File: src/rtl/mem_arb_pkg.sv
// Shared definitions for the Mem-stage data-port arbiter.
//   LANES_DEFAULT : number of 32-bit words moved by one vector access
//   WORD_BYTES    : byte stride between consecutive vector lanes
//   arbState_t    : arbiter states (idle / vector beats / vector completion)
package mem_arb_pkg;

  localparam int LANES_DEFAULT = 4;
  localparam int WORD_BYTES    = 4;

  typedef enum logic [1:0] {
    IDLE  = 2'd0,
    VBEAT = 2'd1,
    VLAST = 2'd2
  } arbState_t;

endpackage

File: src/rtl/vec_lane_buffer.sv
// Lane storage for assembling vector load data one word at a time.
//   clk, rst_n : clock, asynchronous active-low reset (clears every lane)
//   wrEn       : write wrData into lane wrLane at the next rising edge
//   wrLane     : lane index being written
//   wrData     : word to store
//   rdVec      : all lanes, lane 0 in the low word
module vec_lane_buffer
  import mem_arb_pkg::*;
#(
  parameter int LANES = LANES_DEFAULT,
  parameter int DW    = 32,
  parameter int LW    = (LANES > 1) ? $clog2(LANES) : 1
) (
  input  logic                clk,
  input  logic                rst_n,
  input  logic                wrEn,
  input  logic [LW-1:0]       wrLane,
  input  logic [DW-1:0]       wrData,
  output logic [LANES*DW-1:0] rdVec
);

  logic [DW-1:0] lanes [LANES];

  // One lane is updated per cycle as read beats return.
  always_ff @(posedge clk or negedge rst_n) begin
    if (!rst_n) begin
      for (int i = 0; i < LANES; i++) lanes[i] <= '0;
    end else if (wrEn) begin
      lanes[wrLane] <= wrData;
    end
  end

  // The lane being written is forwarded so the final beat's word is already
  // visible in the cycle it arrives, which is the vec_done cycle.
  always_comb begin
    rdVec = '0;
    for (int i = 0; i < LANES; i++) begin
      rdVec[i*DW +: DW] = (wrEn && (wrLane == LW'(i))) ? wrData : lanes[i];
    end
  end

endmodule

File: src/rtl/mem_port_arbiter.sv
// Arbitrates the single data-memory port between scalar LDR/STR and
// multi-beat vector LDRV/STRV accesses. Scalar wins in IDLE; a granted
// vector access runs to completion without preemption.
//   clk, rst_n                  : clock, asynchronous active-low reset
//   scal_req/we/addr/wdata      : scalar request from the Mem stage
//   scal_gnt/rvalid/rdata       : scalar accept, load data one cycle later
//   vec_req/we/addr/wdata       : vector request, base address, lane data
//   vec_gnt/done/rdata          : vector accept pulse, completion pulse, lanes
//   mem_en/we/addr/wdata, mem_rdata : synchronous data memory port
//   stall_req                   : asks the hazard unit to freeze the pipe
module mem_port_arbiter
  import mem_arb_pkg::*;
#(
  parameter int LANES = LANES_DEFAULT,
  parameter int DW    = 32,
  parameter int AW    = 32
) (
  input  logic                clk,
  input  logic                rst_n,
  input  logic                scal_req,
  input  logic                scal_we,
  input  logic [AW-1:0]       scal_addr,
  input  logic [DW-1:0]       scal_wdata,
  output logic                scal_gnt,
  output logic                scal_rvalid,
  output logic [DW-1:0]       scal_rdata,
  input  logic                vec_req,
  input  logic                vec_we,
  input  logic [AW-1:0]       vec_addr,
  input  logic [LANES*DW-1:0] vec_wdata,
  output logic                vec_gnt,
  output logic                vec_done,
  output logic [LANES*DW-1:0] vec_rdata,
  output logic                mem_en,
  output logic                mem_we,
  output logic [AW-1:0]       mem_addr,
  output logic [DW-1:0]       mem_wdata,
  input  logic [DW-1:0]       mem_rdata,
  output logic                stall_req
);

  localparam int LW = (LANES > 1) ? $clog2(LANES) : 1;

  arbState_t           state, stateNext;
  logic [LW-1:0]       beat;
  logic [AW-1:0]       vecBase;
  logic                vecWeQ;
  logic [LANES*DW-1:0] vecWdataQ;
  logic                rdPend;
  logic [LW-1:0]       rdLane;
  logic                scalRvalidQ;
  logic                scalGo;
  logic                vecGo;
  logic                lastBeat;
  logic [AW-1:0]       beatAddr;
  logic [AW-1:0]       addrRaw;

  assign scalGo   = (state == IDLE) && scal_req;
  assign vecGo    = (state == IDLE) && !scal_req && vec_req;
  assign lastBeat = (beat == LW'(LANES - 1));
  // Wraps modulo 2^AW, so a vector may straddle the top of the address space.
  assign beatAddr = vecBase + (AW'(beat) * AW'(WORD_BYTES));

  always_ff @(posedge clk or negedge rst_n) begin
    if (!rst_n) state <= IDLE;
    else        state <= stateNext;
  end

  always_comb begin
    stateNext = state;
    case (state)
      IDLE:    if (vec_req && !scal_req) stateNext = VBEAT;
      VBEAT:   if (lastBeat) stateNext = VLAST;
      VLAST:   stateNext = IDLE;
      default: stateNext = IDLE;
    endcase
  end

  // Vector request is captured at grant so the requester may drop it; read
  // beats are remembered for one cycle to steer the returning word to its lane.
  always_ff @(posedge clk or negedge rst_n) begin
    if (!rst_n) begin
      beat        <= '0;
      vecBase     <= '0;
      vecWeQ      <= 1'b0;
      vecWdataQ   <= '0;
      rdPend      <= 1'b0;
      rdLane      <= '0;
      scalRvalidQ <= 1'b0;
    end else begin
      scalRvalidQ <= scalGo && !scal_we;
      rdPend      <= (state == VBEAT) && !vecWeQ;
      rdLane      <= beat;
      if (vecGo) begin
        beat      <= '0;
        vecBase   <= vec_addr;
        vecWeQ    <= vec_we;
        vecWdataQ <= vec_wdata;
      end else if (state == VBEAT) begin
        beat <= beat + LW'(1);
      end
    end
  end

  // Outputs are gated by rst_n so an asserted reset silences the port at once,
  // even while scal_req is still high.
  always_comb begin
    scal_gnt  = 1'b0;
    vec_gnt   = 1'b0;
    vec_done  = 1'b0;
    mem_en    = 1'b0;
    mem_we    = 1'b0;
    addrRaw   = '0;
    mem_wdata = '0;
    if (rst_n) begin
      case (state)
        IDLE: begin
          if (scal_req) begin
            scal_gnt  = 1'b1;
            mem_en    = 1'b1;
            mem_we    = scal_we;
            addrRaw   = scal_addr;
            mem_wdata = scal_wdata;
          end else if (vec_req) begin
            vec_gnt = 1'b1;
          end
        end
        VBEAT: begin
          mem_en    = 1'b1;
          mem_we    = vecWeQ;
          addrRaw   = beatAddr;
          mem_wdata = vecWdataQ[int'(beat)*DW +: DW];
        end
        VLAST:   vec_done = 1'b1;
        default: ;
      endcase
    end
    mem_addr  = addrRaw & ~AW'(WORD_BYTES - 1);
    stall_req = rst_n & ((state != IDLE) | (scal_req & !scal_gnt) | (vec_req & !vec_gnt));
  end

  assign scal_rvalid = scalRvalidQ;
  assign scal_rdata  = mem_rdata;

  vec_lane_buffer #(.LANES(LANES), .DW(DW), .LW(LW)) laneBuf (
    .clk    (clk),
    .rst_n  (rst_n),
    .wrEn   (rdPend),
    .wrLane (rdLane),
    .wrData (mem_rdata),
    .rdVec  (vec_rdata)
  );

endmodule

File: config.mk
export PLATFORM = ihp-sg13g2
export DESIGN_NAME = mem_port_arbiter
export DESIGN_NICKNAME = d
export VERILOG_FILES = /design/src/rtl/mem_arb_pkg.sv /design/src/rtl/vec_lane_buffer.sv /design/src/rtl/mem_port_arbiter.sv
export SDC_FILE = /design/constraint.sdc
export NUM_CORES = 1
export LEC_CHECK = 0
export BUFFER_PORTS_ARGS = -buffer_cell sg13g2_buf_2
export CELL_PAD_IN_SITES_DETAIL_PLACEMENT = 1
export CELL_PAD_IN_SITES_GLOBAL_PLACEMENT = 1
export CORE_ASPECT_RATIO = 0.5
export CORE_MARGIN = 20
export CORE_UTILIZATION = 30
export DETAILED_ROUTE_END_ITERATION = 10
export PLACE_DENSITY = 0.67
export SLEW_MARGIN = 20
export SYNTH_ARGS = -nofsm -noshare
export SYNTH_HDL_FRONTEND = slang
export SYNTH_SLANG_ARGS = --single-unit
export TNS_END_PERCENT = 100
File: constraint.sdc
create_clock -name clk -period 2.6 [get_ports clk]
set_input_delay 0 -clock clk [delete_from_list [all_inputs] [get_ports clk]]
set_output_delay 0 -clock clk [all_outputs]
set_load 0.02 [all_outputs]
==> impl_results.md, run 1 <==
* Outcome: completed
* Distinct cells, synth at 30
* Most frequent cells in the layout: buf_2 (491), dfrbpq_1 (295), mux2_1 (286)
* TritonCTS clock tree: built
* FF-to-FF path depth at 6
* Core ar. at 78700 um2
* WHS at 167 ps
* Initial antenna violation count at 0
* Post-Synthesis Cell Area at 24100 um2
* Static Leak at 2950 nW
* Pre-antenna DRT Iters at 4
* Worst r2r src: state[0]
* H-Tree Depth at 3
* Unrepaired setup endpoints after global routing: false
* I/O pins at 493
* # DRC at 0
* Critical-path maximum fanout at 8
* F_max at 0.519 GHz
* Metal4 routed WL at 1.44 mm
* Final setup viols at 0
* VDD IR max at 6440 uV
* Worst Path Arrival at 1930 ps
* Worst skew pair latency at 270 ps
* CTS resizes at 0
* Type of the worst min-delay path: input port to asynchronous set/reset pin
* Largest net degree at the start of global routing at 9
* Clk_skew at 6.73 ps
* Routed vias/inst at 6.16
* Mean Syn Cell Area at 25.0 um2
* Register area share after synthesis at 60.0%
* Rows at 52
* Cell Pwr Density at 607 nW/um2
* Tap Cells at 0
* Routability Congestion at 0.486
* Fin nets at 1983
* I/O Buffers at 486
* Actual transition at the worst max-transition pin at 874 ps
* GRT Residual Overflow at 0
* WL/cell at 40.4 um
* Initial Util at 30.6%
* Synthesis-to-finish area growth at 41.0%
* Minimum clock period at 1930 ps
* Fillers at 4984
* Fin. Hold Viols at 0
* # clock sinks at 295
* R2r endpoint: vecBase[19]
* Clock-pin slew on the worst setup and hold paths at 30 ps
* Routed Antenna Nets at 0
* Tot GR Track Use at 8.19%
* Crit Path Class: flop to primary output
* Slew HR at 65.1%
* Routed wl Metal3 at 21.1 mm
* Crit end category: primary output
* DP HPWL at 53.0 mm
* Number of global-route vias before repair at 11.5k
* Die H at 240 um
* Metal2 WL at 47.1 mm
* Final Cycle Share at 74.1%
* Synth Warn # at 1
* Clk buf depth at 3
* Full die area at 106000 um2
* First-pass GRT wire length at 98.7 mm
* Placed insts at 1480
* Fraction of layout cells with a size suffix above 1 at 31.7%
* TritonCTS buffer count at 46
* Worst R2R Setup Slack at 940 ps
* Via Count at 10.6k
* Number of max-cap violations at 0
* CTS root buf: buf_16
* Startpoint class of the critical path: flop
* Slew Viols, Final at 0
* Final cell count without fillers at 1723
* Post-synthesis register bit count at 295
* Post-Synthesis Cells at 966
* CP Cell Sequence: nor2_1 > nand2_1 > nor2_1 > buf_1 > buf_1 > a22oi_1 > inv_1 > buf_2
* Diode count at 0
* Die W at 441 um
* Max incr delay on CP at 430 ps
* DRT iter0 DRCs at 704
* Setup TNS at 0 ps
* Highest-delay cell along the critical path: nor2_1
* Pins over their fanout limit at 0
* Most common cell after layout, fill and taps aside: buf_2
* Detailed-route wire length at 69.5 mm
* Req. time, crit path at 2600 ps
[sequential cells by signal, indices dropped and copies added, names as in the netlist]
name           cells
vecWdataQ        128
scal_rvalid        1
state              2
rdLane             2
vecWeQ             1
beat               2
vecBase           30
rdPend             1
laneBuf.lanes    128
[layout make-up]
class                   instances  area [um2]  area share, %
multi-input cells             525        8540           25.1
flip-flops and latches        295       14500           42.5
tie cells                       2        14.5         0.0427
inverters                      43         234          0.688
clock inverters                 1        5.44         0.0160
clock buffers                  49        2220           6.54
repair buffers                808        8530           25.1
[logic make-up (layout without fill, tap and decap cells)]
logic type / count (synthesis) / count (layout) / share of synthesized area (%)
muxes: 319 / 319 / 26.7
AOI/OAI and AO/OA: 70 / 70 / 2.92
xor gates and xnor gates: 31 / 31 / 1.87
other: 1 / 2 / 0.0301
DFF: 295 / 295 / 60.0
and+or+nand+nor: 105 / 105 / 3.97
buffers and inverters: 145 / 901 / 4.58
[worst max-delay path, delay by kind of cell, from the launching register on]
family,cells,cell delay (ps)
AO/OA/AOI/OAI,1,130
buffers and inverters,4,660
flip-flops,1,190
AND/OR/NAND/NOR,3,680
[cells in the mapped netlist]
cell,instances,area share (%)
or2_2,1,0.045
o21ai_1,30,1.1
or4_1,1,0.060
nor4_2,2,0.18
a21o_1,1,0.053
nand3b_1,2,0.11
inv_1,43,0.97
and2_1,8,0.30
a22oi_1,37,1.7
nor4_1,11,0.50
mux2_1,286,22
mux4_1,32,5.1
buf_2,13,0.49
mux2_2,1,0.083
or2_1,1,0.038
and3_1,3,0.16
tielo,1,0.030
nor2_1,7,0.21
nand4_1,10,0.45
dfrbpq_1,295,60
a21oi_1,2,0.075
nand3_1,11,0.41
xnor2_1,21,1.3
buf_1,77,2.3
nand2_1,39,1.2
buf_4,10,0.60
nor2b_1,1,0.038
buf_8,2,0.20
nor3_1,8,0.30
xor2_1,10,0.60
[per-layer routing]
layer | track usage, % | part of all wire [%] | vias to the layer above
Metal2 | 25.4 | 68 | 5252
Metal5 | 0 | 0 | -
Metal3 | 9.13 | 30 | 167
Metal1 | - | - | 5195
Metal4 | 0.0994 | 2.1 | 0
[report_power, final]
group	internal [mW]	switching [mW]
Clock	2.74	1.41
Combinational	3.24	3.28
Sequential	9.25	0.725
[worst max-delay path by stage]
stage	endpoint	slack, ps	cells past startpoint	from
4_1_cts	vec_rdata[68]	590	5	rdPend
5_1_grt	mem_wdata[22]	420	8	state[0]
2_1_floorplan	mem_addr[29]	1420	8	vecBase[6]
6_report	mem_wdata[22]	670	8	state[0]
3_3_place_gp	laneBuf.lanes[61]	940	4	rdPend
3_5_place_dp	laneBuf.lanes[36]	900	4	rdPend
[per-stage QoR]
step           utilization (%)  power (mW)  area [um2]  setup slack, ps
3_3_place_gp              36.4        16.2       28600              941
2_1_floorplan                -        13.8       24100             1420
3_5_place_dp              36.4        16.3       28600              903
6_report                  43.2        20.6       34000              674
4_1_cts                   43.2        20.7       34000              594
5_1_grt                   43.2        21.5       34000              421
[timing repair]
| item | 4_1_cts | 5_1_grt |
|---|---|---|
| hold buffers | 193 | 0 |
| hold endpoints to repair | 288 | 0 |
| setup buffers | 0 | 0 |
Power figures use the tool's default switching activity.
==> run 2: changes to the inputs <==
==> constraint.sdc (replaced) <==
create_clock -name clk -period 1.8 [get_ports clk]
set_input_delay 0 -clock clk [delete_from_list [all_inputs] [get_ports clk]]
set_output_delay 0 -clock clk [all_outputs]
set_load 0.02 [all_outputs]
==> run 2 against run 1 <==
Effect of this change:
- clock skew is essentially flat
- largest cell class unchanged
- first-iteration DRC count down 15%
- final cell count up 1.2%
- clock power up 44%
- critical endpoint is now mem_addr[31]
- worst hold slack got worse by 41 ps
- core utilization rose by 0.26 points
- total power is 45% higher
- count of clock-buffer cells in the layout unchanged
- non-clock buffer count is 21 higher
- critical path depth fell by 2
- die area did not move
- register-to-register slack lost 580 ps
==> impl_results.md, run 2 (same netlist as run 1, synthesis figures left out) <==
* WL/cell at 39.9 um
* Type of the worst min-delay path: input port to asynchronous set/reset pin
* Routed vias/inst at 6.15
* Number of max-cap violations at 0
* Number of global-route vias before repair at 11.5k
* Minimum clock period at 1640 ps
* H-Tree Depth at 3
* Die W at 441 um
* Placed insts at 1498
* Routability Congestion at 0.487
* Crit end category: primary output
* Worst r2r src: state[0]
* First-pass GRT wire length at 99.3 mm
* Static Leak at 2940 nW
* # DRC at 0
* Pins over their fanout limit at 0
* Final cell count without fillers at 1744
* I/O pins at 493
* Final setup viols at 0
* Slew HR at 82.7%
* DRT iter0 DRCs at 599
* Routed Antenna Nets at 0
* Most frequent cells in the layout: buf_2 (501), dfrbpq_1 (295), mux2_1 (286)
* CTS root buf: buf_16
* Largest regs: laneBuf.lanes (128), vecWdataQ (128), vecBase (30)
* Final Cycle Share at 91.3%
* Finished Core Util at 43.5%
* # clock sinks at 295
* Detailed-route wire length at 69.5 mm
* TritonCTS clock tree: built
* Tap Cells at 0
* Critical-path maximum fanout at 6
* Worst skew pair latency at 270 ps
* Fin. Hold Viols at 0
* Clk buf depth at 3
* Slew Viols, Final at 0
* Initial Util at 30.6%
* Clk_skew at 6.26 ps
* Outcome: completed
* Setup TNS at 0 ps
* FF-to-FF path depth at 5
* Most common cell after layout, fill and taps aside: buf_2
* Crit Path Class: flop to primary output
* Design area at 34200 um2
* Actual transition at the worst max-transition pin at 435 ps
* Synthesis-to-finish area growth at 41.9%
* F_max at 0.609 GHz
* Via Count at 10.7k
* Largest net degree at the start of global routing at 9
* Worst Path Arrival at 1640 ps
* Clock-pin slew on the worst setup and hold paths at 20 ps
* Cell Pwr Density at 873 nW/um2
* Full die area at 106000 um2
* R2r endpoint: vecWdataQ[6]
* Rows at 52
* Initial antenna violation count at 0
* Fraction of layout cells with a size suffix above 1 at 32.1%
* Fin nets at 2004
* Tot GR Track Use at 8.25%
* Die H at 240 um
* DP HPWL at 53.4 mm
* Diode count at 0
* Req. time, crit path at 1800 ps
* Startpoint class of the critical path: flop
* TritonCTS buffer count at 46
* Worst R2R Setup Slack at 360 ps
* VDD IR max at 10400 uV
* Core ar. at 78700 um2
* Unrepaired setup endpoints after global routing: false
* GRT Residual Overflow at 0
* Area after DPL at 28800 um2
* I/O Buffers at 486
* Pre-antenna DRT Iters at 5
run 2: cell count changes in the layout (fill, tap and decap cells not counted), sizes merged:
cell  before  now
buf      664  685
run 2: layout make-up:
type / count / area, um2
clock buffer: 49 / 2220
clock inverter: 1 / 5.44
fill: 5010 / 44500
inverter: 43 / 234
multi-input combinational: 525 / 8540
sequential: 295 / 14500
tie: 2 / 14.5
timing repair buffer: 829 / 8730
run 2: through the flow:
stage	hold slack (ps)	power, mW	setup WS [ps]
finish	126	29.9	157
global route	121	31.1	18.4
CTS	102	30.0	57.6
detailed placement	138	23.6	369
global placement	135	23.5	400
floorplan	55.9	20.0	624
run 2: power breakdown:
part           switching [mW]  total, mW  internal [mW]
Clock                    2.02       5.98           3.96
Combinational            4.77       9.48           4.71
Sequential               1.04       14.4           13.4
run 2: worst max-delay path by stage:
stage	from	end	slack, ps	cells past startpoint
finish	vecBase[20]	mem_addr[31]	160	6
global route	beat[0]	mem_addr[10]	20	8
CTS	vecBase[6]	mem_addr[22]	60	6
detailed placement	vecBase[6]	mem_addr[22]	370	6
global placement	vecBase[6]	mem_addr[22]	400	6
floorplan	vecBase[6]	mem_addr[29]	620	8
run 2: timing repair:
action                     4_1_cts  5_1_grt
hold endpoints to repair       285        0
setup buffers                    0        3
setup endpoints to repair        0       12
hold buffers                   193        0
gates resized for setup          0        2
run 2: routing by layer:
layer	wire length (um)	part of all wire, %	vias up	GRT usage, %
Metal1	-	-	5235	-
Metal3	21600	31	206	9.45
Metal5	7	0.010	-	0
Metal2	45900	66	5278	24.9
Metal4	2020	2.9	3	0.378
run 2: critical path, stage by stage, from the launching register on:
cell	delay, ps
dfrbpq_1	230
and3_1	170
nand4_1	350
nor4_2	280
and3_1	180
o21ai_1	60
buf_2	120
==> run 3: changes to the inputs <==
--- a/config.mk
+++ b/config.mk
@@ -11,7 +11,9 @@
 export CORE_ASPECT_RATIO = 0.5
 export CORE_MARGIN = 20
 export CORE_UTILIZATION = 30
+export CTS_CLUSTER_SIZE = 4
 export DETAILED_ROUTE_END_ITERATION = 10
+export MAX_ROUTING_LAYER = Metal4
 export PLACE_DENSITY = 0.67
 export SLEW_MARGIN = 20
 export SYNTH_ARGS = -nofsm -noshare
==> run 3 against run 2 <==
Effect of this change:
- the flow now finishes with violations (max-fanout violations)
- clock power up 77%
- worst setup slack got worse by 89 ps
- via count is 3.6% higher
- sequential share of layout area fell by 2.6 points
- core utilization increased by 2.8 points
- critical path depth increased by 3
- combinational power grew 0.8%
- count of clock-buffer cells in the layout up 48
- clock skew rose by 2.4 ps
- critical path type unchanged
- critical endpoint is now mem_wdata[19]
- highest routed layer is now Metal4
==> impl_results.md, run 3 (same netlist as run 1, synthesis figures left out) <==
* Outcome: complete, but fails checks
* Failing checks: max-fanout violations
* Metal4 routed WL at 2.42 mm
* I/O Buffers at 486
* Most frequent cells in the layout: buf_2 (499), dfrbpq_1 (294), mux2_1 (286)
* Worst Path Arrival at 1730 ps
* TritonCTS buffer count at 91
* Highest-delay cell along the critical path: dfrbpq_1
* Pins over their fanout limit at 1
* Fin nets at 2052
* Worst skew pair latency at 320 ps
* Synthesis-to-finish area growth at 51.1%
* Number of max-cap violations at 0
* TritonCTS clock tree: built
* Minimum clock period at 1730 ps
* Startpoint class of the critical path: flop
* Critical-path maximum fanout at 8
* Finished Core Util at 46.3%
* Static Leak at 2860 nW
* Comb pwr share at 27.6%
* Sw Ratio at 25.4%
* Die W at 441 um
* Die H at 240 um
* Slew Viols, Final at 0
* Clk buf depth at 3
* WL/cell at 40.9 um
* Fraction of layout cells with a size suffix above 1 at 34.0%
* Cell Pwr Density at 952 nW/um2
* First-pass GRT wire length at 105 mm
* Tap Cells at 0
* Final cell count without fillers at 1795
* Most common cell after layout, fill and taps aside: buf_2
* Setup TNS at 0 ps
* Initial Util at 30.6%
* # clock sinks at 295
* Number of global-route vias before repair at 12.0k
* DRT iter0 DRCs at 664
* VDD IR max at 9680 uV
* Routed wl Metal3 at 22.6 mm
* Net switching power at 8.79 mW
* Placed insts at 1498
* Clock-pin slew on the worst setup and hold paths at 20 ps
* I/O pins at 493
* CP Cell Sequence: nor2_1 > nand2_1 > nor2_1 > buf_1 > buf_1 > buf_2 > a22oi_1 > inv_1 > buf_2
* Routed Antenna Nets at 0
* Detailed-route wire length at 73.4 mm
* Pre-antenna DRT Iters at 4
* Routed vias/inst at 6.19
* Full die area at 106000 um2
* CTS root buf: buf_16
* DP HPWL at 53.4 mm
* # DRC at 0
* GRT Residual Overflow at 0
* Fillers at 4882
* Area after DPL at 28800 um2
* F_max at 0.577 GHz
* Core ar. at 78700 um2
* Pint at 25.9 mW
* Final setup viols at 0
* Largest regs: laneBuf.lanes (128), vecWdataQ (128), vecBase (30)
* Clk_skew at 8.66 ps
* Total power draw at 34.7 mW
* Actual transition at the worst max-transition pin at 417 ps
* Crit Path Class: flop to primary output
* Crit end category: primary output
* Rows at 52
* Via Count at 11.1k
* Initial antenna violation count at 0
* H-Tree Depth at 4
* Clk network pwr share at 30.7%
* Max incr delay on CP at 190 ps
* Flop pwr share at 41.7%
* Setup ws final at 68.3 ps
* Final Cycle Share at 96.2%
* Metal2 WL at 48.5 mm
* Fin. Hold Viols at 0
* Diode count at 0
* Req. time, crit path at 1800 ps
* Routability Congestion at 0.602
* Slew HR at 83.4%
* WHS at 73.1 ps
* Design area at 36400 um2
* Largest net degree at the start of global routing at 17
* Tot GR Track Use at 12.1%
* Type of the worst min-delay path: input port to asynchronous set/reset pin
* Post-place setup slack at 369 ps
==> run 3: final timing paths <==
kind / slack, ps / cells after the start / end / startpoint
worst min-delay path: 70 / 2 / laneBuf.lanes[14] / rst_n
min in group clk: 110 / 4 / vecWeQ / vec_req
worst min register to register: 280 / 1 / rdPend / vecWeQ
worst max register to register: 440 / 6 / vecWdataQ[10] / state[0]
worst max-delay path: 70 / 9 / mem_wdata[19] / state[0]
max in group asynchronous: 920 / 5 / vecWdataQ[44] / rst_n
==> run 3: what timing repair did <==
action / CTS / global route
gates resized for setup: 0 / 3
hold endpoints to repair: 288 / 0
hold buffers: 193 / 0
endpoints found under the setup margin: 0 / 31
setup buffers: 0 / 6
==> run 3: area by class of cell <==
type                            instances  area (um2)  share of cell area (%)
Tie cell                                2        14.5                  0.0399
Inverter                               43         234                   0.643
Timing Repair Buffer                  832        8760                    24.1
Clock inverter                          1        5.44                  0.0149
Sequential cell                       295       14500                    39.7
Clock buffer                           97        4400                    12.1
Multi-Input combinational cell        525        8550                    23.5
==> run 3: routing by layer <==
metal	vias up	track usage (%)	part of all wire, %
Metal3	199	9.88	31
Metal2	5554	26.2	66
Metal4	0	0.732	3.3
Metal5	-	-	0
Metal1	5354	-	-
==> run 3: power groups by stage <==
| stage | Clock (mW) | Combinational, mW | Sequential, mW |
|---|---|---|---|
| global placement | 0 | 9.13 | 14.4 |
| detailed placement | 0 | 9.16 | 14.5 |
| global route | 11.0 | 10.2 | 14.7 |
| CTS | 10.7 | 9.55 | 14.4 |
| floorplan | 0 | 5.93 | 14.0 |
| finish | 10.6 | 9.56 | 14.5 |
==> run 3: worst max-delay path: cells and delay by family, from the launching register on <==
| family | cells | cell delay [ps] |
|---|---|---|
| buffers and inverters | 5 | 680 |
| AO/OA/AOI/OAI | 1 | 140 |
| flip-flops | 1 | 190 |
| AND/OR/NAND/NOR | 3 | 410 |
